$ cat config.mk
export PLATFORM = ihp-sg13g2
export DESIGN_NAME = pixel_write_arbiter
export DESIGN_NICKNAME = d
export VERILOG_FILES = /design/src/rtl/gfx_pkg.sv /design/src/rtl/pixel_write_arbiter_rr_pick.sv /design/src/rtl/pixel_write_arbiter.sv
export SDC_FILE = /design/constraint.sdc
export NUM_CORES = 1
export LEC_CHECK = 0
export ABC_AREA = 1
export ABC_CLOCK_PERIOD_IN_PS = 2550
export BUFFER_PORTS_ARGS = -buffer_cell sg13g2_buf_2
export CAP_MARGIN = 40
export CORE_MARGIN = 35
export CORE_UTILIZATION = 35
export DETAILED_ROUTE_END_ITERATION = 10
export PLACE_DENSITY = 0.66
export SLEW_MARGIN = 10
export SYNTH_ARGS = -nofsm -noshare
export SYNTH_HDL_FRONTEND = slang
export SYNTH_SLANG_ARGS = --single-unit
export TNS_END_PERCENT = 20
$ cat constraint.sdc
create_clock -name clk -period 2.55 [get_ports clk]
set_input_delay 0.1275 -clock clk [delete_from_list [all_inputs] [get_ports clk]]
set_output_delay 0.1275 -clock clk [all_outputs]
set_load 0.1 [all_outputs]
$ cat src/rtl/gfx_pkg.sv
// gfx_pkg: shared graphics widths, framebuffer geometry, arbiter states and clog2
package gfx_pkg;
    localparam int COORD_W   = 10;
    localparam int COLOR_W   = 12;
    localparam int FB_WIDTH  = 640;
    localparam int FB_HEIGHT = 480;

    typedef enum logic {ARB_IDLE, ARB_GRANT} arb_state_t;

    function automatic int clog2(input int v);
        int r;
        r = 0;
        while ((1 << r) < v) r++;
        return r;
    endfunction
endpackage

$ cat src/rtl/pixel_write_arbiter_rr_pick.sv
// rr_pick: combinational round-robin search of a request vector from a start index
module rr_pick
    import gfx_pkg::*;
#(
    parameter int N = 4,
    localparam int SW = clog2(N)
)(
    input  logic [N-1:0]  i_req,
    input  logic [SW-1:0] i_start,
    input  logic [N-1:0]  i_excl,
    output logic          o_found,
    output logic [SW-1:0] o_idx
);
    logic [N-1:0] w_cand;

    assign w_cand = i_req & ~i_excl;

    // scan offsets high to low so the candidate nearest the start pointer wins
    always_comb begin
        o_found = 1'b0;
        o_idx   = '0;
        for (int k = N - 1; k >= 0; k--) begin
            if (w_cand[(int'(i_start) + k) % N]) begin
                o_found = 1'b1;
                o_idx   = SW'((int'(i_start) + k) % N);
            end
        end
    end
endmodule

$ cat src/rtl/pixel_write_arbiter.sv
// pixel_write_arbiter: round-robin, burst-limited sharing of the framebuffer pixel port
// Optional per-requester beat/stall counters are built when ARB_STATS_EN is defined.
module pixel_write_arbiter
    import gfx_pkg::*;
#(
    parameter int N         = 4,
    parameter int MAX_BURST = 8,
    parameter int CW        = COLOR_W,
    localparam int SW = clog2(N),
    localparam int BW = clog2(MAX_BURST + 1)
)(
    input  logic                  clk,
    input  logic                  rst_,
    input  logic [N-1:0]          req_rts,
    output logic [N-1:0]          req_rtr,
    input  logic [N*COORD_W-1:0]  req_x,
    input  logic [N*COORD_W-1:0]  req_y,
    input  logic [N*CW-1:0]       req_color,
    output logic                  out_rts,
    input  logic                  out_rtr,
    output logic [COORD_W-1:0]    out_x,
    output logic [COORD_W-1:0]    out_y,
    output logic [CW-1:0]         out_color,
    output logic [SW-1:0]         out_src,
`ifdef ARB_STATS_EN
    input  logic                  stat_clr,
    output logic [N*16-1:0]       stat_beats,
    output logic [N*16-1:0]       stat_stalls,
`endif
    output logic                  busy
);
    arb_state_t         r_state, w_state_nxt;
    logic [SW-1:0]      r_grant, w_grant_nxt, r_rr_ptr, w_rr_nxt;
    logic [SW-1:0]      w_grant_inc, w_start, w_pick_idx;
    logic [BW-1:0]      r_burst_cnt, w_burst_nxt;
    logic [N-1:0]       w_grant_oh, w_excl;
    logic               w_out_free, w_acc, w_release, w_pick_found, w_grant_rts;
    logic               r_out_rts;
    logic [COORD_W-1:0] r_out_x, r_out_y;
    logic [CW-1:0]      r_out_color;
    logic [SW-1:0]      r_out_src;

    assign w_grant_oh  = {{(N-1){1'b0}}, 1'b1} << r_grant;
    assign w_grant_rts = req_rts[r_grant];
    assign w_out_free  = !r_out_rts || out_rtr;
    assign w_acc       = (r_state == ARB_GRANT) && w_grant_rts && w_out_free;
    assign w_release   = (r_state == ARB_GRANT) &&
                         (!w_grant_rts || (w_acc && r_burst_cnt == BW'(MAX_BURST - 1)));
    assign w_grant_inc = (r_grant == SW'(N - 1)) ? '0 : r_grant + 1'b1;
    assign w_start     = (r_state == ARB_IDLE) ? r_rr_ptr : w_grant_inc;
    assign w_excl      = (r_state == ARB_GRANT && !w_grant_rts) ? w_grant_oh : '0;
    assign req_rtr     = (r_state == ARB_GRANT && w_out_free) ? w_grant_oh : '0;
    assign busy        = (r_state == ARB_GRANT) || r_out_rts;
    assign out_rts     = r_out_rts;
    assign out_x       = r_out_x;
    assign out_y       = r_out_y;
    assign out_color   = r_out_color;
    assign out_src     = r_out_src;

    rr_pick #(.N(N)) u_pick (
        .i_req   (req_rts),
        .i_start (w_start),
        .i_excl  (w_excl),
        .o_found (w_pick_found),
        .o_idx   (w_pick_idx)
    );

    // next grant: first pick out of IDLE, or zero-bubble handover on release
    always_comb begin
        w_state_nxt = r_state;
        w_grant_nxt = r_grant;
        w_rr_nxt    = r_rr_ptr;
        w_burst_nxt = w_acc ? r_burst_cnt + 1'b1 : r_burst_cnt;
        if (r_state == ARB_IDLE && w_pick_found) begin
            w_state_nxt = ARB_GRANT;
            w_grant_nxt = w_pick_idx;
            w_burst_nxt = '0;
        end else if (w_release) begin
            w_rr_nxt    = w_grant_inc;
            w_state_nxt = w_pick_found ? ARB_GRANT : ARB_IDLE;
            w_grant_nxt = w_pick_found ? w_pick_idx : r_grant;
            w_burst_nxt = '0;
        end
    end

    // arbitration state registers
    always_ff @(posedge clk or negedge rst_) begin
        if (!rst_) begin
            r_state     <= ARB_IDLE;
            r_grant     <= '0;
            r_rr_ptr    <= '0;
            r_burst_cnt <= '0;
        end else begin
            r_state     <= w_state_nxt;
            r_grant     <= w_grant_nxt;
            r_rr_ptr    <= w_rr_nxt;
            r_burst_cnt <= w_burst_nxt;
        end
    end

    // output stage: load the granted lane on accept, hold under backpressure
    always_ff @(posedge clk or negedge rst_) begin
        if (!rst_) begin
            r_out_rts   <= 1'b0;
            r_out_x     <= '0;
            r_out_y     <= '0;
            r_out_color <= '0;
            r_out_src   <= '0;
        end else if (w_acc) begin
            r_out_rts   <= 1'b1;
            r_out_x     <= req_x[r_grant*COORD_W +: COORD_W];
            r_out_y     <= req_y[r_grant*COORD_W +: COORD_W];
            r_out_color <= req_color[r_grant*CW +: CW];
            r_out_src   <= r_grant;
        end else if (out_rtr) begin
            r_out_rts   <= 1'b0;
        end
    end

`ifdef ARB_STATS_EN
    for (genvar i = 0; i < N; i++) begin : g_stat
        logic [15:0] r_beats, r_stalls;
        // saturating per-requester beat and stall counters, clear wins over count
        always_ff @(posedge clk or negedge rst_) begin
            if (!rst_) begin
                r_beats  <= '0;
                r_stalls <= '0;
            end else if (stat_clr) begin
                r_beats  <= '0;
                r_stalls <= '0;
            end else begin
                if (req_rts[i] && req_rtr[i] && r_beats != 16'hffff)
                    r_beats <= r_beats + 1'b1;
                if (req_rts[i] && !req_rtr[i] && r_stalls != 16'hffff)
                    r_stalls <= r_stalls + 1'b1;
            end
        end
        assign stat_beats[i*16 +: 16]  = r_beats;
        assign stat_stalls[i*16 +: 16] = r_stalls;
    end
`endif
endmodule

### Word-level counts from Yosys, hierarchy flattened

Cells that the tools add are included.

| cells by class | value |
|---|---|
| reductions and logical operators | 21 |
| multiplexer cells | 36 |
| div/mod/pow operators | 0 |
| shift-type cells | 4 |
| $mul | 2 |
| add/subtract/negate cells | 5 |
| $lt $le $gt $ge | 5 |
| equality and inequality tests | 2 |
| bitwise logic cells | 7 |

Operator list:

| kind | number |
|---|---|
| $shiftx A40 B7 Y10 | 2 |
| $shiftx A48 B7 Y12 | 1 |
| $mux W4 | 5 |
| $mux W2 | 9 |
| $mux W1 | 17 |
| $lt A3 B4 Y1 const B | 3 |
| $bmux W1 S2 | 5 |
| $logic_and A1 B1 Y1 | 7 |
| $lt A2 B3 Y1 const B | 2 |
| $reduce_bool A2 Y1 | 3 |
| $reduce_or A2 Y1 | 3 |
| $mul A2 B3 Y5 const B | 1 |
| $add A2 B1 Y2 const B | 2 |
| $add A2 B2 Y2 const B | 2 |
| $add A4 B1 Y4 const B | 1 |
| $and A4 B4 Y4 | 1 |
| $eq A4 B3 Y1 const B | 1 |
| $mul A2 B2 Y4 const B | 1 |
| $not A4 Y4 | 1 |
| $reduce_and A2 Y1 | 2 |
| $shl A1 B2 Y4 const A | 1 |
| $and A1 B1 Y1 const A | 3 |
| $logic_or A1 B1 Y1 | 3 |
| $reduce_bool A3 Y1 | 1 |
| 3 further kinds | 5 |

| word-level totals | value |
|---|---|
| input bits | 135 |
| memories kept | 0 |
| word-level logic and storage cells | 91 |
| bits in read-only memories | 0 |
| output and inout bits | 40 |
| flip-flop bits (word level) | 44 |
| memory bits (writable) | 0 |
| latch bits | 0 |

### Logic depth before layout (Yosys ltp)

Gate-level depths: netlist of run 1.

| logic depth | value |
|---|---|
| depth in word-level cells | 17 |
| mapped depth | 13 |
| mapped depth without buffers | 12 |

### Cells and area by module

A second synthesis of run 1 with hierarchy kept.

| unflattened totals | value |
|---|---|
| cell total of the unflattened synthesis | 347 |
| area total of the unflattened synthesis | 4874.7 um^2 |

Modules (own cells, without submodules):

| module | area each (um^2) | sequential area each (um^2) | times used | cells each |
|---|---|---|---|---|
| pixel_write_arbiter | 4506.4 | 2155.5 | 1 | 304 |
| rr_pick | 368.3 | 0.0 | 1 | 43 |

### Worst setup path before layout of run 1

Ideal clock, no wire load.

| timing path | value |
|---|---|
| path kind | register to output |
| from | reg r_out_rts (netlist: out_rts) |
| to | out req_rtr[0] |
| cell stages (with the launch flop) | 6 |
| buffers on the path | 0 |
| slack | 1111 ps |
| data arrival time | 1311 ps |
| path through | dfrbpq_1 -> inv_1 -> nor2_1 -> nor2_1 -> inv_1 -> nor2b_1 |

| between the ends | value |
|---|---|
| word-level cells in the longest chain between the ends | 4 |

RTL lines:

| item | RTL line | source |
|---|---|---|
| start: declaration | pixel_write_arbiter.sv:38 | `logic r_out_rts;` |
| start signal: assignment | pixel_write_arbiter.sv:104 | `r_out_rts <= 1'b0;` |
| start signal: assignment | pixel_write_arbiter.sv:110 | `r_out_rts <= 1'b1;` |
| start signal: assignment | pixel_write_arbiter.sv:116 | `r_out_rts <= 1'b0;` |
| $logic_not A1 Y1 | pixel_write_arbiter.sv:45 | `assign w_out_free = !r_out_rts \|\| out_rtr;` |
| $logic_or A1 B1 Y1 | pixel_write_arbiter.sv:45 |  |
| $logic_and A1 B1 Y1 | pixel_write_arbiter.sv:52 | `assign req_rtr = (r_state == ARB_GRANT && w_out_free) ? w_grant_oh : '0;` |
| $mux W4 | pixel_write_arbiter.sv:52 |  |
| end: declaration | pixel_write_arbiter.sv:15 | `output logic [N-1:0] req_rtr,` |

No other way between the ends.

### Worst setup path after layout of run 1

| timing path | value |
|---|---|
| from | reg r_grant[0] |
| to | reg r_out_color[4] (netlist: out_color[4]) |

| between the ends | value |
|---|---|
| word-level cells in the longest chain between the ends | 4 |

RTL lines:

| item | RTL line | source |
|---|---|---|
| start: declaration | pixel_write_arbiter.sv:33 | `logic [SW-1:0] r_grant, w_grant_nxt, r_rr_ptr, w_rr_nxt;` |
| start signal: assignment | pixel_write_arbiter.sv:95 | `r_grant <= w_grant_nxt;` |
| branches (longest 4 deep; another with $mul A2 B2 Y4) | -- |  |
| end signal: assignment | pixel_write_arbiter.sv:113 | `r_out_color <= req_color[r_grant*CW +: CW];` |
| end: declaration | pixel_write_arbiter.sv:40 | `logic [CW-1:0] r_out_color;` |

Several ways; the timed one is not identified. The select of a mux whose other input is x is not followed.
A chain may end at the register's enable or synchronous reset.

==> impl_results.md, run 1 <==
- Number of global-route vias before repair: 3135
- Result of the run: finished, final reports clean
- Count of standard-cell rows: 29
- Placement Setup Slack: between 0.9 and 1 ns
- Min cycle time layout: ~1.6 ns
- Worst setup path category: reg -> reg
- Number of max-fanout violations in the final report: 0
- Core utilization of the finished layout: between 50% and 60%
- Worst hold path class: in -> async
- Crit Path Max Fanout: 8
- Maximum count of clock buffers along a single path: 2
- Arr. time, crit path: roughly 1.7 ns
- Hold-fix buffers at CTS: 0
- Type of element capturing the critical path: flip-flop
- Number of well taps: 0
- Number of antenna violations at the first check in global routing: 0
- IO buf count: 174
- Worst setup path startpoint: r_grant[0]
- Maximum number of pins on one net before global-route repair: 9
- Setup repair after global routing missed its margin: false
- Worst slew slack as a fraction of its limit: roughly nine tenths
- Routability congestion estimate: 0.6125
- Num CTS Buffers: 9
- Post-layout nets: between 600 and 700
- CTS H-Tree Depth: 3
- Wire length the detailed router placed on Metal2: a little over 10000 µm
- Number of clock sinks: between 40 and 50
- Ratio of final minimum period to clock period: between 60% and 70%
- Number of fill cells: slightly below 800
- Fmax: around 630 MHz
- Root buffer cell: buf_4
- Number of distinct library cells after synthesis: 22
- Slew at the pin with the worst max-slew slack: about 0.25 ns
- Number of vias after detailed routing: approximately 3000
- P&R area growth vs syn: 38.76%
- Power density over the cells: about 640 nW/µm²
- Die boundary height: 185.1 µm
- Wire length of the first global-routing pass: about 24000 µm
- Metal3 wire length: 7392 µm
- Remaining design rule violation count: 0
- Part of the Yosys area used for sequential elements: 46.48%
- Top-level I/O count: 175
- Most prevalent standard cell on the critical path: buf_1
- Number of detailed-routing iterations run before antenna repair: 4
- Critical-path cell list: inv_4, nand2_2, inv_4, nand2_2, nand4_1, nand2_1, buf_1, buf_1, buf_1, a21oi_1, a21o_1
- Leakage: around 420 nW
- Start of the worst register-to-register path: r_grant[0]
- Area of the core: approximately 13000 µm²
- Inserted Diodes: 0
- Source-to-sink clock delay at the later pin of the worst-skew pair: 0.23 ns
- Routed length on Metal4: 444 µm
- Post-DRT Antenna Nets: 0
- Initial standard-cell utilization of the core: between 30% and 40%
- Hold Vio Cnt, Final: 0
- Slowest stage cell, crit path: dfrbpq_1
- Max VDD drop: ~0.0093 V
- Setup-violating endpoint count in the final report: 0
- Routed WL per cell: about 35 µm
- Summed negative setup slack over all endpoints: 0 ns
- Sort of element at the start of the critical path: flip-flop
- Most used flip-flop cell after synthesis: dfrbpq_1
- Final WS setup: between 0.9 and 1 ns
- GRT Util Overall: ~6.6%
- Fraction of layout instances using a drive strength above 1: a little under two fifths
- Ys Warns: 1
- Avg Synthesized Cell Area: around 15 µm²
- Flop and latch count out of synthesis: 44
- Skew final: 0.004645 ns
- Total count of max-transition violations in the final report: 0
- Count of max-cap constraint violations: 0
- Post-Route WL: approximately 18000 µm
- CP Data Required Time: around 2.7 ns
- Post-cts sizing count: 0
- Reg clk slew, reported paths: ~0.040 ns
- Chip Width: 185.1 µm
- Overall die area: 34270 µm²
- Synthesized instance count: about 310
- Setup fix buffers added after clock tree synthesis: 0
- Remaining global-route overflow: 0
- CTS tree: done
- Netlist area before placement: 4639 µm²
- Syn_nets: around 440
- Vias per cell: ~6.0
- Longest individual stage delay on the worst path: 0.29 ns
- Number of DRC markers after the initial detailed-route iteration: approximately 130
- HPWL after detailed placement: around 16000 µm
==> layer usage <==
layer   vias up  global-route usage (%)  part of all wire [%]
Metal1     1551                       -                     -
Metal2     1430                   17.30                    56
Metal3       61                   9.979                    41
Metal4        0                       0                   2.5
Metal5        -                       0                     0
==> cell usage in the layout, fill, tap and decap left out, drive strengths merged <==
| cell | count |
|---|---|
| or4 | 1 |
| nand2 | 43 |
| a21oi | 36 |
| inv | 21 |
| nand4 | 1 |
| nor2b | 4 |
| nor2 | 15 |
| dfrbpq | 44 |
| a22oi | 64 |
| a21o | 32 |
| xnor2 | 1 |
| nand3 | 10 |
| buf | 220 |
| nand2b | 3 |
| nor3 | 3 |
| o21ai | 9 |
==> worst paths after layout <==
kind	slack [ns]	endpoint	depth (start not counted)
hold reg to reg	0.29	out_src[0]	2
setup / recovery	0.97	out_color[4]	11
setup reg to reg	0.97	out_color[4]	11
hold / removal	0.12	out_color[6]	1
max in group asynchronous	1.88	out_x[7]	3
min in group clk	0.14	out_rts	3
==> cell usage after synthesis (2+ instances only) <==
cell type / number / area, µm²
inv_4: 2 / 21.77
o21ai_1: 9 / 81.65
nand2_2: 4 / 43.55
buf_8: 2 / 47.17
nor2b_1: 4 / 36.29
a21oi_1: 36 / 326.6
nor2_2: 2 / 21.77
nand2b_1: 3 / 27.22
nand2_1: 39 / 283.0
inv_1: 13 / 70.76
a21o_1: 32 / 406.4
dfrbpq_1: 44 / 2156
nor3_1: 3 / 27.22
inv_2: 2 / 14.52
nand3_1: 10 / 90.72
a22oi_1: 64 / 694.3
buf_1: 20 / 145.2
nor2_1: 13 / 94.35
==> worst max-delay path: cells and delay by family (launching register included) <==
kind | cells | cell delay (ns)
simple gates | 4 | 0.35
buf+inv | 5 | 0.65
compound gates | 2 | 0.17
flops | 1 | 0.29
==> sequential cells by signal (all words and copies together) (netlist names) <==
name and cells:
out_y 10, r_state 1, out_color 12, out_x 10
out_src 2, r_rr_ptr 2, out_rts 1, r_grant 2
r_burst_cnt 4
==> area by class of cell <==
class,count,area (µm²),area share [%]
multi-input cells,222,2175,33.79
clock inverters,4,21.77,0.3382
repair buffers,211,1847,28.69
inverters,17,107.1,1.663
clock buffers,9,130.6,2.029
flip-flops and latches,44,2156,33.48
==> power by group <==
part | internal [mW] | switching (mW) | total (mW)
clock | 0.134 | 0.149 | 0.284
combinational | 0.636 | 1.74 | 2.38
sequential | 1.36 | 0.110 | 1.47
total | 2.13 | 2.00 | 4.13
==> cell families after synthesis <==
logic type      share of synthesized area [%]
xor+xnor                               0.3130
compound gates                          32.54
flops                                   46.48
buf+inv                                 6.652
simple gates                            14.01
==> through the flow <==
stage / cells / power [mW] / instance area, µm² / hold slack, ns
2_1_floorplan: 306 / 3.265 / 4639 / 0.2245
4_1_cts: 507 / 4.153 / 6437 / 0.1076
6_report: 507 / 4.131 / 6437 / 0.1163
5_1_grt: 507 / 4.358 / 6437 / 0.09967
3_5_place_dp: 494 / 3.869 / 6285 / 0.2825
3_3_place_gp: 494 / 3.843 / 6285 / 0.2790
No activity file was read; power rests on OpenSTA's default activity.
==> inputs of run 2 (changes only) <==
--- a/config.mk
+++ b/config.mk
@@ -5,14 +5,14 @@
 export SDC_FILE = /design/constraint.sdc
 export NUM_CORES = 1
 export LEC_CHECK = 0
-export ABC_AREA = 1
-export ABC_CLOCK_PERIOD_IN_PS = 2550
+export ABC_AREA = 0
+export ABC_CLOCK_PERIOD_IN_PS = 1300
 export BUFFER_PORTS_ARGS = -buffer_cell sg13g2_buf_2
 export CAP_MARGIN = 40
 export CORE_MARGIN = 35
 export CORE_UTILIZATION = 35
 export DETAILED_ROUTE_END_ITERATION = 10
-export PLACE_DENSITY = 0.66
+export PLACE_DENSITY = 0.67
 export SLEW_MARGIN = 10
 export SYNTH_ARGS = -nofsm -noshare
 export SYNTH_HDL_FRONTEND = slang
==> constraint.sdc (replaced) <==
create_clock -name clk -period 1.3 [get_ports clk]
set_input_delay 0.065 -clock clk [delete_from_list [all_inputs] [get_ports clk]]
set_output_delay 0.065 -clock clk [all_outputs]
set_load 0.1 [all_outputs]
==> run 2 against run 1 <==
Against the previous run:
- clock-buffer cell count stayed put
- wire length decreased by 15%
- combinational power rose by 130%
- worst hold slack got worse by 0.044 ns
- largest cell class unchanged
- cell count fell by 22%
- core utilization barely moved
- global-route usage fell by 1.0 points
==> impl_results.md, run 2 <==
- Worst slew slack as a fraction of its limit: 90.51% (+0.67 points)
- Sort of element at the start of the critical path: flip-flop
- Fraction of layout instances using a drive strength above 1: 49.62% (+12 points)
- Count of non-filler cells in the finished layout: 397 (-22%)
- Post-Route WL: 15290 µm (-15%)
- Total chip power: 9.049 mW (+120%)
- Cell with the most instances after synthesis: dfrbpq_1
- Syn_nets: 328 (-26%)
- Number of vias after detailed routing: 2243 (-26%)
- Ratio of final minimum period to clock period: 92.76% (+31 points)
- Number of well taps: 0 (unchanged)
- GRT Util Overall: 5.593% (-1.0 points)
- Inserted Diodes: 0 (unchanged)
- Skew final: 0.007662 ns (+0.003017 ns)
- Setup-violating endpoint count in the final report: 0 (unchanged)
- Result of the run: finished, final reports clean
- Worst hold path class: in -> async
- Worst hold-check slack: 0.07227 ns (-0.04405 ns)
- Min cycle time layout: 1.206 ns (-0.3786 ns)
- Post-layout nets: 530 (-17%)
- Number of detailed-routing iterations run before antenna repair: 4 (unchanged)
- Design area: 6860 µm² (+6.6%)
- Die boundary height: 188.2 µm (+1.6%)
- Count of max-cap constraint violations: 0 (unchanged)
- Footprint of the multi-input gates: 2515 µm² (+16%)
- Flop and latch count out of synthesis: 44 (unchanged)
- Synthesized instance count: 193 (-37%)
- Avg Synthesized Cell Area: 25.33 µm² (+67%)
- Number of distinct library cells after synthesis: 27 (+23%)
- P&R area growth vs syn: 40.35%
- Number of max-fanout violations in the final report: 0 (unchanged)
- Number of DRC markers after the initial detailed-route iteration: 79 (-39%)
- Routability congestion estimate: 0.6010 (-1.9%)
- Vias per cell: 5.650 (-5.8%)
- Wire length of the first global-routing pass: 21050 µm (-13%)
- Netlist area before placement: 4888 µm² (+5.4%)
- Hold Vio Cnt, Final: 0 (unchanged)
- Most common library cells after synthesis: dfrbpq_1 (44), mux2_1 (39), mux4_1 (33)
- Total count of max-transition violations in the final report: 0 (unchanged)
- Source-to-sink clock delay at the later pin of the worst-skew pair: 0.23 ns (about the same)
- Number of flip-flops in the largest register: 12 (unchanged)
- Post-detailed-placement cell area: 6692 µm² (+6.5%)
- Crit Path Max Fanout: 8 (unchanged)
- Sequential Area: 2156 µm² (unchanged)
- Maximum count of clock buffers along a single path: 2 (unchanged)
- Routed WL per cell: 38.52 µm (+9.1%)
- Count of standard-cell rows: 30 (+3.4%)
- Root buffer cell: buf_4
- Top-level I/O count: 175 (unchanged)
- Remaining global-route overflow: 0 (unchanged)
- IO buf count: 174 (unchanged)
- Reg clk slew, reported paths: 0.05 ns (about the same)
- Worst setup path category: reg -> reg
- CTS H-Tree Depth: 3 (unchanged)
- Chip Width: 188.2 µm (+1.6%)
- Share of Yosys cell area claimed by the top area cell type: 44.10% (-2.4 points)
- Leakage: 462.1 nW (+11%)
- Most used flip-flop cell after synthesis: dfrbpq_1
- Cell total after placement: 383 (-22%)
- Area of the core: 13390 µm² (+6.5%)
- Type of element capturing the critical path: flip-flop
- Remaining design rule violation count: 0 (unchanged)
- Initial standard-cell utilization of the core: 36.50% (-0.39 points)
- CP Data Required Time: 1.41 ns (-1.26 ns)
- Hold-fix buffers at CTS: 0 (unchanged)
- Number of fill cells: 734 (-4.7%)
- Maximum number of pins on one net before global-route repair: 9 (unchanged)
- Slew at the pin with the worst max-slew slack: 0.2380 ns (-0.01690 ns)
- Overall die area: 35410 µm² (+3.3%)
- Max VDD drop: 0.01139 V (+22%)
- Power density over the cells: 1319 nW/µm² (+110%)
- Arr. time, crit path: 1.32 ns (-0.38 ns)
- Ys Warns: 1 (unchanged)
- Post-DRT Antenna Nets: 0 (unchanged)
- Fmax: 829.3 MHz (+31%)
- Number of antenna violations at the first check in global routing: 0 (unchanged)
- Part of the Yosys area used for sequential elements: 44.10% (-2.4 points)
- Most frequent cells in the layout: buf_2 (180), dfrbpq_1 (44), mux2_1 (39), mux4_1 (33), buf_1 (21)
- Core utilization of the finished layout: 51.23% (about the same)
- Leading cell type in the layout, fill and taps excluded: buf_2
- HPWL after detailed placement: 13540 µm (-15%)
- CTS tree: done
- Leading post-synthesis cells by cell area: dfrbpq_1 (44%), mux4_1 (26%), mux2_1 (14%)
- Num CTS Buffers: 9 (unchanged)
- Number of global-route vias before repair: 2535 (-19%)
- Cell type with the largest total area after synthesis: dfrbpq_1
- Number of clock sinks: 44 (unchanged)
run 2: cell count changes after synthesis, sizes merged, moves of 3 or more:
cell | previous run | this run
nand3 | 10 | 5
a21o | 32 | 0
mux2 | 0 | 39
nand2 | 43 | 6
a22oi | 64 | 0
a21oi | 36 | 1
buf | 23 | 16
nor2 | 15 | 8
mux4 | 0 | 33
xnor2 | 1 | 4
inv | 17 | 6
run 2: timing repair:
item | 4_1_cts | 5_1_grt
endpoints found under the setup margin | 0 | 8
gates resized for setup | 0 | 3
setup buffers | 0 | 1
run 2: power by group:
| group | internal (mW) | switching, mW |
|---|---|---|
| Combinational | 2.32 | 3.20 |
| Clock | 0.264 | 0.305 |
| Sequential | 2.73 | 0.234 |
run 2: through the flow:
step	setup slack, ns	setup TNS (ns)
2_1_floorplan	-0.1304	-0.2850
6_report	0.09418	0
4_1_cts	0.05054	0
5_1_grt	-0.01386	-0.01386
3_3_place_gp	0.08850	0
3_5_place_dp	0.03182	0
run 2: area by class of cell:
cell class,count,area share (%)
Timing Repair Buffer,207,29.23
Multi-Input combinational cell,127,36.66
Sequential cell,44,31.42
Inverter,6,0.4761
Clock buffer,9,1.904
Clock inverter,4,0.3174
run 2: cell families after synthesis:
kind of cell | count (synthesis) | share of synthesized area (%)
compound gates | 12 | 2.450
xor+xnor | 5 | 1.485
buf+inv | 22 | 4.603
flops | 44 | 44.10
mux | 72 | 40.20
simple gates | 38 | 7.164
run 2: metal layers:
metal   part of all wire [%]  GRT usage [%]  wire, µm  up-vias
Metal3                    53          10.71      8052       13
Metal2                    47          11.71      7208     1011
Metal5                     0              0         0        -
Metal4                  0.19              0        29        0
Metal1                     -              -         -     1219
run 2: path summary, 6_finish.rpt:
check                           startpoint  slack, ns  depth (start not counted)      endpoint
worst max register to register  r_grant[1]       0.09                          4      out_y[2]
worst max-delay path            r_grant[1]       0.09                          4      out_y[2]
worst min register to register  out_src[0]       0.29                          2    out_src[0]
worst min-delay path                  rst_       0.07                          1  out_color[8]
max in group asynchronous             rst_       0.89                          3      out_x[5]
min in group clk                req_rts[2]       0.11                          2       r_state
run 2: worst max-delay path, cell delays in order, from the launching register on:
cell and delay, ns:
dfrbpq_1 0.28, buf_2 0.19, buf_2 0.23, mux4_1 0.28, mux2_1 0.11
==> inputs of run 3 (changes only) <==
--- a/config.mk
+++ b/config.mk
@@ -9,10 +9,13 @@
 export ABC_CLOCK_PERIOD_IN_PS = 1300
 export BUFFER_PORTS_ARGS = -buffer_cell sg13g2_buf_2
 export CAP_MARGIN = 40
+export CELL_PAD_IN_SITES_DETAIL_PLACEMENT = 0
+export CELL_PAD_IN_SITES_GLOBAL_PLACEMENT = 2
 export CORE_MARGIN = 35
-export CORE_UTILIZATION = 35
+export CORE_UTILIZATION = 27
 export DETAILED_ROUTE_END_ITERATION = 10
-export PLACE_DENSITY = 0.67
+export GPL_TIMING_DRIVEN = 0
+export PLACE_DENSITY_LB_ADDON = 0.1
 export SLEW_MARGIN = 10
 export SYNTH_ARGS = -nofsm -noshare
 export SYNTH_HDL_FRONTEND = slang
==> run 3 against run 2 <==
Against the previous run:
- first-iteration DRC count fell by 23%
- clock-buffer cell count did not move
- core utilization fell by 10 points
- cell count rose by 2.3%
- register-to-register slack got worse by 0.05 ns
- largest cell class unchanged
- total power rose by 4.3%
- final area rose by 2.9%
- largest power group unchanged
- sequential power barely moved
- clock power rose by 2%
- wire length rose by 13%
- global-route usage fell by 0.24 points
==> impl_results.md, run 3 (synthesis gave the netlist of run 2 again) <==
- Result of the run: finished, final reports clean
- Type of element capturing the critical path: flip-flop
- CP Data Required Time: 1.40 ns (about the same)
- Sort of element at the start of the critical path: flip-flop
- Number of detailed-routing iterations run before antenna repair: 4 (unchanged)
- Count of max-cap constraint violations: 0 (unchanged)
- Hold Vio Cnt, Final: 0 (unchanged)
- Slack of the worst reg-to-reg path: 0.05 ns (-0.05 ns)
- Chip Width: 204.6 µm (+8.7%)
- Num CTS Buffers: 9 (unchanged)
- Hold path cells: 2
- Switching Power: 3.894 mW (+4.1%)
- P&R area growth vs syn: 44.47%
- Post-DRT Antenna Nets: 0 (unchanged)
- Inserted Diodes: 0 (unchanged)
- Global-route layer with the greatest usage: Metal2
- Die boundary height: 204.6 µm (+8.7%)
- Number of global-route vias before repair: 2643 (+4.3%)
- Worst hold-check slack: 0.1088 ns (+0.03654 ns)
- Metal2 Usage GRT: 12.15% (+0.44 points)
- Relative contribution of combinational cells to total power: 62.6% (+1.6 points)
- Maximum count of clock buffers along a single path: 2 (unchanged)
- Number of vias after detailed routing: 2319 (+3.4%)
- Routed WL per cell: 42.45 µm (+10%)
- Fraction of layout instances using a drive strength above 1: 52.96% (+3.3 points)
- Worst setup path category: reg -> reg
- Fmax: 798.0 MHz (-3.8%)
- Reg clk slew, reported paths: 0.05 ns (about the same)
- Ratio of final minimum period to clock period: 96.40% (+3.6 points)
- Source-to-sink clock delay at the later pin of the worst-skew pair: 0.23 ns (about the same)
- HPWL after detailed placement: 15020 µm (+11%)
- Worst setup path startpoint: r_grant[1]
- CTS tree: done
- Number of flip-flops in the largest register: 12 (unchanged)
- Clk pwr share: 6.2% (about the same)
- Power density over the cells: 1336 nW/µm² (+1.3%)
- Root buffer cell: buf_4
- Min cycle time layout: 1.253 ns (+0.04736 ns)
- Most frequent cells in the layout: buf_2 (179), dfrbpq_1 (42), mux2_1 (39), mux4_1 (33), buf_4 (19)
- Metal3 Resource Use GR: 9.504% (-1.2 points)
- Number of clock sinks: 44 (unchanged)
- Max VDD drop: 0.01289 V (+13%)
- Switching part of the total power: 41.28% (-0.054 points)
- Post-detailed-placement cell area: 6626 µm² (-0.98%)
- Start of the worst register-to-register path: r_grant[1]
- Remaining global-route overflow: 0 (unchanged)
- IO buf count: 174 (unchanged)
- Crit Path Max Fanout: 8 (unchanged)
- GR Util Metal4: 0% (unchanged)
- Maximum number of pins on one net before global-route repair: 9 (unchanged)
- Setup repair after global routing missed its margin: true
- Vias per cell: 5.712 (+1.1%)
- Cell internal power dissipation: 5.540 mW (+4.4%)
- Number of max-fanout violations in the final report: 0 (unchanged)
- Post-Route WL: 17230 µm (+13%)
- Count of standard-cell rows: 34 (+13%)
- Worst hold path startpoint: req_rts[2]
- Number of DRC markers after the initial detailed-route iteration: 61 (-23%)
- Skew final: 0.004539 ns (-0.003123 ns)
- GRT Util Overall: 5.355% (-0.24 points)
- Wire length of the first global-routing pass: 23250 µm (+10%)
- Area of the core: 17270 µm² (+29%)
- CTS H-Tree Depth: 3 (unchanged)
- Worst hold path class: in -> reg
- Relative contribution of sequential cells to total power: 31.3% (-1.5 points)
- Total count of max-transition violations in the final report: 0 (unchanged)
- Routability congestion estimate: 0.6084 (+1.2%)
- Leakage: 684.8 nW (+48%)
- Overall die area: 41840 µm² (+18%)
- Number of antenna violations at the first check in global routing: 0 (unchanged)
- Setup-violating endpoint count in the final report: 0 (unchanged)
- Leading cell type in the layout, fill and taps excluded: buf_2
- Arr. time, crit path: 1.35 ns (+0.03 ns)
- Number of well taps: 0 (unchanged)
- Cell depth of the worst flop-to-flop path: 11 (+7)
- Worst slew slack as a fraction of its limit: 90.25% (-0.26 points)
- Remaining design rule violation count: 0 (unchanged)
- Design area: 7062 µm² (+2.9%)
- Slew at the pin with the worst max-slew slack: 0.2445 ns (+0.006531 ns)
- Initial standard-cell utilization of the core: 28.30% (-8.2 points)
- Post-layout nets: 539 (+1.7%)
- Core utilization of the finished layout: 40.88% (-10 points)
- Top-level I/O count: 175 (unchanged)
## run 3: critical path, cell delays in order, from the launching register on
cell and delay [ns]:
dfrbpq_2 0.20, buf_8 0.08, buf_16 0.08, buf_16 0.07, buf_8 0.08, nand3_1 0.15, buf_1 0.11, buf_1 0.07
buf_1 0.08, buf_1 0.07, buf_1 0.07, o21ai_1 0.09
## run 3: power by group through the flow
stage	registers (mW)	logic (mW)	clock network, mW
after floorplan	4.77	2.60	0
after global placement	2.97	5.55	0
after detailed placement	2.96	5.65	0
after CTS	2.97	5.82	0.612
after global routing	3.01	6.19	0.665
final	2.95	5.90	0.582
## run 3: layout make-up
class	instances	area, µm²
buffer	15	237.7
clock buffer	9	130.6
clock inverter	4	21.77
fill	1084	10210
inverter	6	34.47
multi-input combinational	127	2522
sequential	44	2159
timing repair buffer	201	1956
## run 3: repair_timing
action | CTS | global route
hold endpoints to repair | 0 | 0
setup buffers | 5 | 1
gates resized for setup | 32 | 12
hold buffers | 0 | 0
setup endpoints to repair | 41 | 32
pin swaps | 3 | 1
## run 3: per-stage QoR
step           setup TNS, ns  power [mW]  cells  worst slack [ns]
6_report                   0       9.435    406           0.04682
5_1_grt            -0.008846       9.867    406         -0.008846
4_1_cts             -0.01288       9.406    405          -0.01288
3_5_place_dp          -11.05       8.609    388           -0.4937
3_3_place_gp        -0.02163       8.514    367          -0.02163
2_1_floorplan        -0.2850       7.371    193           -0.1304
## run 3: per-layer routing
layer   wire (µm)  up-vias
Metal5          0        -
Metal4         66        0
Metal3       8389       17
Metal2       8777     1060
Metal1          -     1242
## run 3: worst paths after layout
path | to
max | out_src[1]
min | r_state
max reg2reg | out_src[1]
min reg2reg | out_src[0]
max in group asynchronous | out_color[0]
min in group asynchronous | r_state
